**src/rtl/reorder_pkg.sv**
```systemverilog
// rtl/reorder_pkg.sv - shared types and index helpers for the line reorder controller.
package reorder_pkg;

    typedef enum logic {
        EMPTY = 1'b0,
        FULL  = 1'b1
    } bank_state_e;

    function automatic int unsigned addr_width(input int unsigned depth);
        return $clog2(depth);
    endfunction

    // Even samples (L) pack into the lower half of a bank, odd samples (H) into the upper half.
    function automatic int unsigned perm(input int unsigned i, input int unsigned line_width);
        return i[0] ? (line_width / 2 + (i >> 1)) : (i >> 1);
    endfunction

endpackage

```
**src/rtl/reorder_skid2.sv**
```systemverilog
// rtl/reorder_skid2.sv - 2-entry fall-through valid/ready buffer for read data and last flag.
module reorder_skid2 #(
    parameter int Width = 17
) (
    input  logic             clk,
    input  logic             rst,
    input  logic [Width-1:0] in_data,
    input  logic             in_valid,
    output logic [Width-1:0] out_data,
    output logic             out_valid,
    input  logic             out_ready,
    output logic [1:0]       count
);

    logic [Width-1:0] mem [2];
    logic             wr_ptr;
    logic             rd_ptr;
    logic             store;
    logic             deq;

    // When empty, arriving data is presented directly so a read costs no extra cycle.
    assign out_valid = (count != 2'd0) || in_valid;
    assign out_data  = (count != 2'd0) ? mem[rd_ptr] : in_data;
    assign deq       = (count != 2'd0) && out_ready;
    assign store     = in_valid && !((count == 2'd0) && out_ready);

    always_ff @(posedge clk or posedge rst) begin
        if (rst) begin
            wr_ptr <= 1'b0;
            rd_ptr <= 1'b0;
            count  <= 2'd0;
        end else begin
            if (store) begin
                wr_ptr <= ~wr_ptr;
            end
            if (deq) begin
                rd_ptr <= ~rd_ptr;
            end
            count <= count + {1'b0, store} - {1'b0, deq};
        end
    end

    always_ff @(posedge clk) begin
        if (store) begin
            mem[wr_ptr] <= in_data;
        end
    end

endmodule

```
**src/rtl/line_deinterleave_ctrl.sv**
```systemverilog
// rtl/line_deinterleave_ctrl.sv - ping-pong Bram write/read controller turning L,H,L,H lines
// into all-L then all-H lines.
module line_deinterleave_ctrl
    import reorder_pkg::*;
#(
    parameter  int DataWidth = 16,
    parameter  int LineWidth = 256,
    localparam int Size      = 2 * LineWidth,
    localparam int AddrWidth = addr_width(Size)
) (
    input  logic                 clk,
    input  logic                 rst,
    input  logic [DataWidth-1:0] s_data,
    input  logic                 s_valid,
    output logic                 s_ready,
    output logic [DataWidth-1:0] m_data,
    output logic                 m_valid,
    input  logic                 m_ready,
    output logic                 m_last,
    output logic                 bram_ena,
    output logic                 bram_wea,
    output logic [AddrWidth-1:0] bram_addra,
    output logic [DataWidth-1:0] bram_dina,
    output logic                 bram_enb,
    output logic [AddrWidth-1:0] bram_addrb,
    input  logic [DataWidth-1:0] bram_doutb
);

    localparam int                  CntWidth = AddrWidth - 1;
    localparam logic [CntWidth-1:0] LastIdx  = CntWidth'(LineWidth - 1);

    bank_state_e         bank_state [2];
    logic                wbank;
    logic                rbank;
    logic [CntWidth-1:0] wcnt;
    logic [CntWidth-1:0] rcnt;
    logic [CntWidth-1:0] wr_slot;
    logic                wr_fire;
    logic                wr_end;
    logic                rd_issue;
    logic                rd_end;
    logic                rd_pending;
    logic                rd_last;
    logic                pop;
    logic                credit;
    logic [1:0]          skid_count;
    logic [2:0]          occupancy;
    logic [DataWidth:0]  skid_out;

    assign s_ready = !rst && (bank_state[wbank] == EMPTY);
    assign wr_fire = s_valid && s_ready;
    assign wr_end  = (wcnt == LastIdx);
    assign wr_slot = CntWidth'(perm(32'(wcnt), LineWidth));

    assign bram_ena   = wr_fire;
    assign bram_wea   = wr_fire;
    assign bram_addra = {wbank, wr_slot};
    assign bram_dina  = s_data;

    // Occupancy is what the skid will hold after this cycle's pop and landing read; a new
    // issue lands one cycle later, so at most one entry may be committed for it to fit.
    assign pop       = m_valid && m_ready;
    assign occupancy = 3'(skid_count) + 3'(rd_pending) - 3'(pop);
    assign credit    = (occupancy < 3'd2);
    assign rd_issue  = (bank_state[rbank] == FULL) && credit;
    assign rd_end    = (rcnt == LastIdx);

    assign bram_enb   = rd_issue;
    assign bram_addrb = {rbank, rcnt};

    always_ff @(posedge clk or posedge rst) begin
        if (rst) begin
            wbank         <= 1'b0;
            rbank         <= 1'b0;
            wcnt          <= '0;
            rcnt          <= '0;
            bank_state[0] <= EMPTY;
            bank_state[1] <= EMPTY;
            rd_pending    <= 1'b0;
            rd_last       <= 1'b0;
        end else begin
            if (wr_fire) begin
                if (wr_end) begin
                    bank_state[wbank] <= FULL;
                    wbank             <= ~wbank;
                    wcnt              <= '0;
                end else begin
                    wcnt <= wcnt + 1'b1;
                end
            end
            // The writer only touches EMPTY banks and the reader only FULL ones, so these never collide.
            if (rd_issue) begin
                if (rd_end) begin
                    bank_state[rbank] <= EMPTY;
                    rbank             <= ~rbank;
                    rcnt              <= '0;
                end else begin
                    rcnt <= rcnt + 1'b1;
                end
            end
            rd_pending <= rd_issue;
            rd_last    <= rd_issue && rd_end;
        end
    end

    reorder_skid2 #(
        .Width(DataWidth + 1)
    ) u_skid (
        .clk      (clk),
        .rst      (rst),
        .in_data  ({bram_doutb, rd_last}),
        .in_valid (rd_pending),
        .out_data (skid_out),
        .out_valid(m_valid),
        .out_ready(m_ready),
        .count    (skid_count)
    );

    assign m_data = skid_out[DataWidth:1];
    assign m_last = skid_out[0];

endmodule

```
**config.mk**
```make
export PLATFORM = ihp-sg13g2
export DESIGN_NAME = line_deinterleave_ctrl
export DESIGN_NICKNAME = d
export VERILOG_FILES = /design/src/rtl/reorder_pkg.sv /design/src/rtl/reorder_skid2.sv /design/src/rtl/line_deinterleave_ctrl.sv
export SDC_FILE = /design/constraint.sdc
export NUM_CORES = 1
export LEC_CHECK = 0
export BUFFER_PORTS_ARGS = -buffer_cell sg13g2_buf_2
export CAP_MARGIN = 20
export CORE_MARGIN = 22
export CORE_UTILIZATION = 40
export CTS_CLUSTER_SIZE = 4
export DETAILED_ROUTE_END_ITERATION = 12
export GPL_TIMING_DRIVEN = 0
export PLACE_DENSITY = 0.63
export REMOVE_ABC_BUFFERS = 1
export SLEW_MARGIN = 0
export SYNTH_ARGS = -nofsm -noshare
export SYNTH_HDL_FRONTEND = slang
export SYNTH_HIERARCHICAL = 1
export SYNTH_SLANG_ARGS = --single-unit
export TNS_END_PERCENT = 20
```
**constraint.sdc**
```tcl
create_clock -name clk -period 1.6 [get_ports clk]
set_clock_uncertainty 0.2 [all_clocks]
set_input_delay 0.32 -clock clk [delete_from_list [all_inputs] [get_ports clk]]
set_output_delay 0.32 -clock clk [all_outputs]
set_load 0.02 [all_outputs]
```
Word level (Yosys, flattened, before mapping)
Memory sizes are Yosys's and may differ from the RTL's. Cells that the tools add are included. W data, S select, Z words.

$lt $le $gt $ge: 5. Muxes and demuxes: 20. Add/subtract/negate cells: 7. Reductions and logical operators: 17. Bitwise logic cells: 10. Eq/ne operators: 2.

Operators with widths (number): $mux W8 (3); $mux W17 (1); $add A8 B1 Y8 const B (2); $eq A8 B8 Y1 const B (2); $logic_and A1 B1 Y1 (10); $mux W1 (10); $add A8 B7 Y8 const A (1); $mux W2 (4); $not A1 Y1 (5); $ge A2 B2 Y1 const B (2); $lt A2 B1 Y1 const B (2); $not A1 Y2 (2); $reduce_and A2 Y1 (2); $add A2 B1 Y3 (1); $lt A3 B2 Y1 const B (1); $sub A3 B1 Y3 (1); $add A2 B1 Y2 (1); $and A2 B2 Y2 (1); $demux W1 S1 (2); $logic_not A1 Y1 (2); $logic_not A2 Y1 (1); $not A2 Y2 (1); $or A2 B2 Y2 (1); $reduce_bool A2 Y1 (1); 2 further kinds (2).

Memory bits (writable): 34. Memories kept: 1. Output and inout port bits: 56. Logic and storage cells: 73. Flip-flop bits (word level): 26. Input port bits: 36.

Memory list: u_skid.mem (words 2, width 17, rd ports 1, clocked after memory_dff 0, write ports 1, RTL line reorder_skid2.sv:15) `logic [Width-1:0] mem [2];`.

Logic depth before layout (Yosys ltp)
Gate-level depths: netlist (run 1).

Depth after elaboration: 11. Depth in mapped cells: 9. Depth with buffers taken out: 6.

Cells and area by module
The synthesis (run 1) kept the hierarchy.

Modules (own cells, without submodules): reorder_skid2 (times used 1, sequential area each 1861.6 µm², area an instance 3421.9 µm², cells each 174); line_deinterleave_ctrl (times used 1, sequential area each 1077.8 µm², area an instance 2008.5 µm², cells each 113).

Least setup slack after synthesis (run 1)
OpenSTA, ideal clock, no wires.

Path type: reg2out. Start: register u_skid.count[0]. End: output bram_enb. Arrival: 1.399 ns. Required time: 1.080 ns. Path slack: -0.319 ns. Stages on the path, launching flop included: 9. Path buffers: 3. Cells stage by stage: dfrbpq_1 nor2_2 buf_8 buf_1 nand2_1 and2_1 and3_1 buf_1 nor3_1.

Cells in the longest elaborated chain, start to end: 6. Elaborated cells on any way between the ends: 7. Those cells by class: add/sub: 2; order compare: 1; reduce/logical: 4.

RTL lines: start: declaration (RTL line reorder_skid2.sv:12) `output logic [1:0] count`; start signal: assignment (RTL line reorder_skid2.sv:39) `count <= count + {1'b0, store} - {1'b0, deq};`; $reduce_bool A2 Y1 (RTL line reorder_skid2.sv:22) `assign out_valid = (count != 2'd0) || in_valid;`; $logic_or A1 B1 Y1 (RTL line reorder_skid2.sv:22); net m_valid (RTL line line_deinterleave_ctrl.sv:17) `output logic m_valid,`; $logic_and A1 B1 Y1 (RTL line line_deinterleave_ctrl.sv:62) `assign pop = m_valid && m_ready;`; $sub A3 B1 Y3 (RTL line line_deinterleave_ctrl.sv:63) `assign occupancy = 3'(skid_count) + 3'(rd_pending) - 3'(pop);`; $lt A3 B2 Y1 (RTL line line_deinterleave_ctrl.sv:64) `assign credit = (occupancy < 3'd2);`; $logic_and A1 B1 Y1 (RTL line line_deinterleave_ctrl.sv:65) `assign rd_issue = (bank_state[rbank] == FULL) && credit;`; end: declaration (RTL line line_deinterleave_ctrl.sv:24) `output logic bram_enb,`.

The timed path passes the listed nets, and every way through them passes these cells.

Worst setup path in the final report (run 1)
Start: register u_skid.count[0]. End: output bram_enb.

Cells in the longest elaborated chain, start to end: 6. Elaborated cells on any way between the ends: 7. Those cells by class: add/sub: 2; order compare: 1; reduce/logical: 4.

RTL lines (RTL line): branches (longest 3 deep; another with $add A2 B1 Y3); $sub A3 B1 Y3 (*) (line_deinterleave_ctrl.sv:63); $lt A3 B2 Y1 (*) (line_deinterleave_ctrl.sv:64); $logic_and A1 B1 Y1 (*) (line_deinterleave_ctrl.sv:65).

Every way passes the cells marked *.

==> results of run 1 <==
[tightest hold or removal path, stage by stage]
cell     delay, ns
buf_2         0.06
a21oi_1       0.07
xor2_1        0.07
[cells by family (layout without fill, tap and decap cells)]
family                 Yosys count  after routing  share of synthesized area
flip-flops                      60             60                      0.541
XOR/XNOR                        21             21                     0.0561
AO/OA/AOI/OAI                   45             45                     0.0778
AND/OR/NAND/NOR                 82             82                      0.140
multiplexers                    36             36                      0.121
other                            1             34                    0.00134
buffers and inverters           42            152                     0.0625
[per-stage QoR]
step	util	TNS [ns]	hold WS (ns)
2_1_floorplan	-	-4.87	0.0637
3_3_place_gp	0.449	-26.28	0.0763
3_5_place_dp	0.464	-8.54	0.0813
4_1_cts	0.536	-1.15	0.0106
5_1_grt	0.545	-2.70	0.000949
6_report	0.545	-0.873	0.0214
[cell type report]
| type | count | area, sq um | share of cell area |
|---|---|---|---|
| multi-input cells | 184 | 2180 | 0.304 |
| repair buffers | 122 | 1340 | 0.186 |
| tie cells | 34 | 247 | 0.0344 |
| clock inverters | 4 | 21.8 | 0.00303 |
| flip-flops and latches | 60 | 2950 | 0.411 |
| clock buffers | 17 | 392 | 0.0546 |
| inverters | 9 | 50.8 | 0.00708 |
[layout by cell type (no fill, tap or decap), drive strengths merged]
cell         instances
nor2b               19
inv                 13
xnor2               10
and3                 2
nor2                 5
dlygate4sd3         16
o21ai               19
buf                123
nand2b               2
mux2                36
nor3                 3
nor4                 9
a22oi                2
and2                 3
nand3                6
nand4                4
dfrbpq              60
xor2                11
tiehi               34
nand2               26
and4                 3
a21oi               24
[flip-flops by register name (all words and copies together) (netlist names)]
| name | count |
|---|---|
| u_skid/mem | 34 |
| rd_pending | 1 |
| wbank | 1 |
| u_skid/rd_ptr | 1 |
| u_skid/count | 2 |
| rcnt | 8 |
| u_skid/wr_ptr | 1 |
| rbank | 1 |
| rd_last | 1 |
| wcnt | 8 |
| bank_state | 2 |
[worst paths after layout]
kind,cells after the start,endpoint,slack [ns]
worst min-delay path,3,u_skid/wr_ptr$_DFFE_PP0P_,0.02
worst min register to register,1,rcnt[7]$_DFFE_PP0P_,0.09
worst max-delay path,9,bram_enb,-0.22
min in group asynchronous,2,u_skid/count[1]$_DFF_PP0_,0.14
worst max register to register,14,rcnt[0]$_DFFE_PP0P_,-0.03
max in group asynchronous,4,rcnt[3]$_DFFE_PP0P_,0.61
[what timing repair did]
| action | in CTS | in global routing |
|---|---|---|
| pin swaps | 4 | 4 |
| hold buffers | 16 | 0 |
| gates resized for setup | 39 | 14 |
| hold endpoints to repair | 30 | 0 |
| endpoints found under the setup margin | 64 | 24 |
| setup buffers | 19 | 6 |
[power by group through the flow]
stage | registers, W | logic, W | clock network (W)
detailed placement | 0.00206 | 0.000126 | 0
global placement | 0.00206 | 0.000119 | 0
CTS | 0.00204 | 0.000152 | 0.00122
finish | 0.00204 | 0.000152 | 0.00118
floorplan | 0.00206 | 0.0000711 | 0
global route | 0.00204 | 0.000169 | 0.00127
[routing by layer]
| layer | up-vias | wire length, microns | global-route usage |
|---|---|---|---|
| Metal1 | 1267 | - | - |
| Metal2 | 1077 | 5390 | 0.137 |
| Metal3 | 27 | 4870 | 0.0965 |
| Metal4 | 0 | 121 | 0 |
| Metal5 | - | 0 | 0 |
==> flow_metrics.tcl, run 1 <==
set metrics [dict create \
    fp-row-count 30 \
    fp.dieW_microns 161 \
    yosys.cell_types.count 28 \
    nets 464 \
    nWellTaps 0 \
    cts.clk_slew.worst_paths_ns 0.03 \
    grt.overflow.total 0 \
    coreArea_sq_um 13200 \
    grt_pass1_wl_microns 16200 \
    leakage_nw 427 \
    final_area_sq_um 7180 \
    fillers 718 \
    area_delta_synth_final_pct 32.1 \
    io_buffers 59 \
    ir_worst_vdd_uv 6110 \
    worst-path-buf-inv 4 \
    viasPerCell 5.51 \
    period_minus_slack_ns 1.82 \
    min_from "m_ready" \
    start_util 0.412 \
    placed_area_sq_um 6110 \
    ctsRootBufferMaster "buf_4" \
    drtIter0Drc 128 \
    status "finished with violations" \
    detail-route-antenna-nets 0 \
    max_freq_ghz 0.549 \
    timing.rr.start "u_skid/count[0]$_DFF_PP0_" \
    avgSynthCellArea_sq_um 18.9 \
    drv_fanout 1 \
    swShare 0.151 \
    timing.final.crit_share 1.14 \
    worstPathMaxFanout 3 \
    slew_viol_final 0 \
    power.share.clock 0.351 \
    worst_pin_slew_ns 0.242 \
    antenna_cells 0 \
    crit_slowest_cell "dfrbpq_2" \
    worst_slack_ns -0.222 \
    pin_count 92 \
    routed_wl_microns 10400 \
    cts.htree.levels 4 \
    first_global_vias 2547 \
    finalSetupViolations 16 \
    cts_sinks 60 \
    crit_path_start_kind "register" \
    rsz0062_at_grt "true" \
    crit_chain "nor2_2 > buf_8 > nand2_2 > and2_2 > o21ai_1 > buf_4 > nor3_2 > buf_2 > buf_8" \
    wl_per_cell_microns 24.1 \
    drc 0 \
    yosysMostFrequentCell "dfrbpq_1" \
    synth_cells 287 \
    insertion_delay_ns 0.33 \
    finalPower_w 0.00338 \
    critical_path.max_stage_delay_ns 0.19 \
    cts_tree "done" \
    syn-cell-area_sq_um 5430 \
    synth_common_cells "dfrbpq_1, mux2_1, buf_1, nand2_1, a21oi_1" \
    yosysSeqAreaShare 0.541 \
    stdcell_count 430 \
    crit_arrival_ns 1.30 \
    p_comb_frac 0.045 \
    p_sw_w 0.000512 \
    p_seq_frac 0.604 \
    yosysTopAreaCellShare 0.541 \
    timing.max_cap.violations 0 \
    synthTopCellsByArea "dfrbpq_1, mux2_1, buf_1" \
    die_h_microns 161 \
    hold_path.class "in2reg" \
    crit_family "buffers and inverters" \
    grt_max_degree 17 \
    worstPathRequired_ns 1.08 \
    dp_hpwl_microns 7440 \
    cts_max_path_buffers 2 \
    gp_congestion 0.517 \
    cts_buffers 17 \
    grt_use_total 0.0573 \
    violations "max-fanout violations, negative setup slack" \
    drive_gt1_frac 0.272 \
    p_int_w 0.00287 \
    end_kind "output port" \
    firstDrtPassIters 4 \
    power.density_nw_per_um2 471 \
    ys_ff_latch 60 \
    criticalPathCategory "reg2out" \
    path_common_cell "buf_8" \
    startpoint "u_skid/count[0]$_DFF_PP0_" \
    synth_warnings 4 \
    die_area_sq_um 25800 \
    vias 2371 \
    synth_top_flop_cell "dfrbpq_1" \
    antenna_found_initial 0 \
    dpl.cell_count 373 \
    slew_headroom 0.904 \
    yosys.area.top_type "dfrbpq_1" \
    hold_viol 0 \
    pre_cts_ws_ns -0.429 \
]
Power figures use the tool's default switching activity.
==> run 2: changes to the inputs <==
- PLACE_DENSITY: 0.63 -> 0.6
- clock period: 1.6 -> 1.7 ns (I/O delays scaled with it)
==> run 2 against run 1 <==
The run still ends with max-fanout violations, negative setup slack unresolved. Critical path type unchanged. Clock power is 6% lower. Clock-buffer cell count is the same. Power decreased by 6.7%. Sequential power is 6% lower. Global-route usage down 0.13 points. Worst setup slack improved by 0.13 ns. Die area did not move. Largest cell class unchanged. Via count decreased by 3.0%. Combinational power decreased by 20%.
==> flow_metrics.tcl, run 2 (synthesis results as in run 1) <==
set metrics [dict create \
    die_area_sq_um 25800 \
    drive_gt1_frac 0.295 \
    vias 2300 \
    worstPathMaxFanout 3 \
    max_freq_ghz 0.558 \
    nWellTaps 0 \
    die_h_microns 161 \
    crit_arrival_ns 1.25 \
    fp.dieW_microns 161 \
    crit_path_start_kind "register" \
    leakage_nw 431 \
    top_regs "u_skid/mem (34), rcnt (8), wcnt (8)" \
    violations "max-fanout violations, negative setup slack" \
    worstPathRequired_ns 1.16 \
    rsz0062_at_grt "true" \
    drtIter0Drc 100 \
    period_minus_slack_ns 1.79 \
    cts_buffers 17 \
    dp_hpwl_microns 7400 \
    holdWs_ns 0.0254 \
    worst_pin_slew_ns 0.266 \
    power.density_nw_per_um2 447 \
    cts_tree "done" \
    slew_viol_final 0 \
    wl_per_cell_microns 24.6 \
    grt_use_total 0.0560 \
    dr_wl_metal3_microns 4720 \
    gp_congestion 0.532 \
    drv_fanout 1 \
    cts.clk_slew.worst_paths_ns 0.03 \
    finalPower_w 0.00315 \
    coreArea_sq_um 13200 \
    largest_reg_flops 34 \
    timing.final.crit_share 1.05 \
    nets 454 \
    ctsRootBufferMaster "buf_4" \
    routed_wl_microns 10300 \
    cts.htree.levels 4 \
    crit_slowest_cell "dfrbpq_2" \
    viasPerCell 5.48 \
    area_delta_synth_final_pct 29.8 \
    maxUsedRoutingLayer "Metal4" \
    pin_count 92 \
    insertion_delay_ns 0.32 \
    wl_metal2_microns 5540 \
    worst_slack_ns -0.0934 \
    hold_path.class "in2reg" \
    cts_max_path_buffers 2 \
    antenna_cells 0 \
    grt.overflow.total 0 \
    critical_path.max_stage_delay_ns 0.19 \
    r2r_slack_ns 0 \
    io_buffers 59 \
    route.metal4.wl_microns 78 \
    drc 0 \
    hold_viol 0 \
    start_util 0.412 \
    slew_headroom 0.894 \
    status "finished with violations" \
    crit_family "buffers and inverters" \
    timing.max_cap.violations 0 \
    crit_chain "nor2_2 > buf_8 > nand2_2 > and2_2 > o21ai_1 > buf_4 > nor3_2 > buf_2" \
    grt_pass1_wl_microns 16100 \
    grt_max_degree 17 \
    first_global_vias 2460 \
    fp-row-count 30 \
    final_common_cell "buf_2" \
    antenna_found_initial 0 \
    largest-register "u_skid/mem" \
    ir_worst_vdd_uv 6010 \
    finalSetupViolations 5 \
    criticalPathCategory "reg2out" \
    end_kind "output port" \
    worst-path-buf-inv 3 \
    detail-route-antenna-nets 0 \
    layout_common_cells "buf_2, dfrbpq_1, mux2_1" \
    firstDrtPassIters 4 \
    cts_sinks 60 \
]
==> run 2: cell count changes in the layout (fill, tap and decap cells not counted), moves of 2 or more <==
cell	delta
buf_1	+4
buf_16	+2
buf_2	+3
buf_4	-4
dlygate4sd3_1	-15
nand2_1	-8
nand2_2	+8
==> run 2: path summary, 6_finish.rpt <==
check	from	end	depth (start not counted)
max	u_skid/count[0]$_DFF_PP0_	bram_enb	8
min in group asynchronous	rst	u_skid/count[1]$_DFF_PP0_	2
min	bram_doutb[3]	u_skid/mem[0][4]$_DFFE_PP_	2
max in group asynchronous	rst	wcnt[6]$_DFFE_PP0P_	4
max reg2reg	u_skid/count[0]$_DFF_PP0_	rcnt[6]$_DFFE_PP0P_	15
min reg2reg	u_skid/wr_ptr$_DFFE_PP0P_	u_skid/wr_ptr$_DFFE_PP0P_	1
==> run 2: final cells by class <==
class                      count  area (sq um)
fill                         724          6130
sequential                    60          2950
multi-input combinational    184          2210
timing repair buffer         112          1180
clock buffer                  17           392
tie                           34           247
inverter                       9          49.0
clock inverter                 4          21.8
==> run 2: metrics by stage <==
step           worst slack [ns]   util  cells  setup TNS, ns  cell area (sq um)
2_1_floorplan            -0.421      -    287          -3.49               5380
3_3_place_gp             -0.776  0.449    346         -20.82               5910
3_5_place_dp             -0.461  0.463    372          -7.79               6100
4_1_cts                 -0.0852  0.519    420          -1.00               6830
5_1_grt                  -0.171  0.535    420          -1.78               7050
6_report                -0.0934  0.535    420         -0.311               7050
==> run 2: routing by layer <==
metal,GRT usage,up-vias
Metal4,0,0
Metal2,0.133,1041
Metal5,0,-
Metal1,-,1241
Metal3,0.0947,18
==> run 2: what timing repair did <==
item                                    4_1_cts  5_1_grt
gates resized for setup                      30       35
setup buffers                                28        7
hold endpoints to repair                      0        1
pin swaps                                     4        9
hold buffers                                  0        1
endpoints found under the setup margin       57       39
==> run 2: worst register-to-register path, stage by stage, from the launching register on <==
cell,delay [ns]
dfrbpq_2,0.19
nor2_2,0.09
buf_8,0.09
nand2_2,0.05
and2_2,0.10
o21ai_1,0.14
buf_1,0.10
buf_1,0.07
buf_1,0.07
buf_1,0.07
buf_2,0.07
buf_1,0.06
buf_1,0.06
buf_2,0.07
nor4_2,0.04
xor2_1,0.10
==> run 2: power by group <==
group	internal [W]	switching, W
Combinational	0.0000569	0.0000655
Clock	0.000713	0.000395
Sequential	0.00191	0.0000119
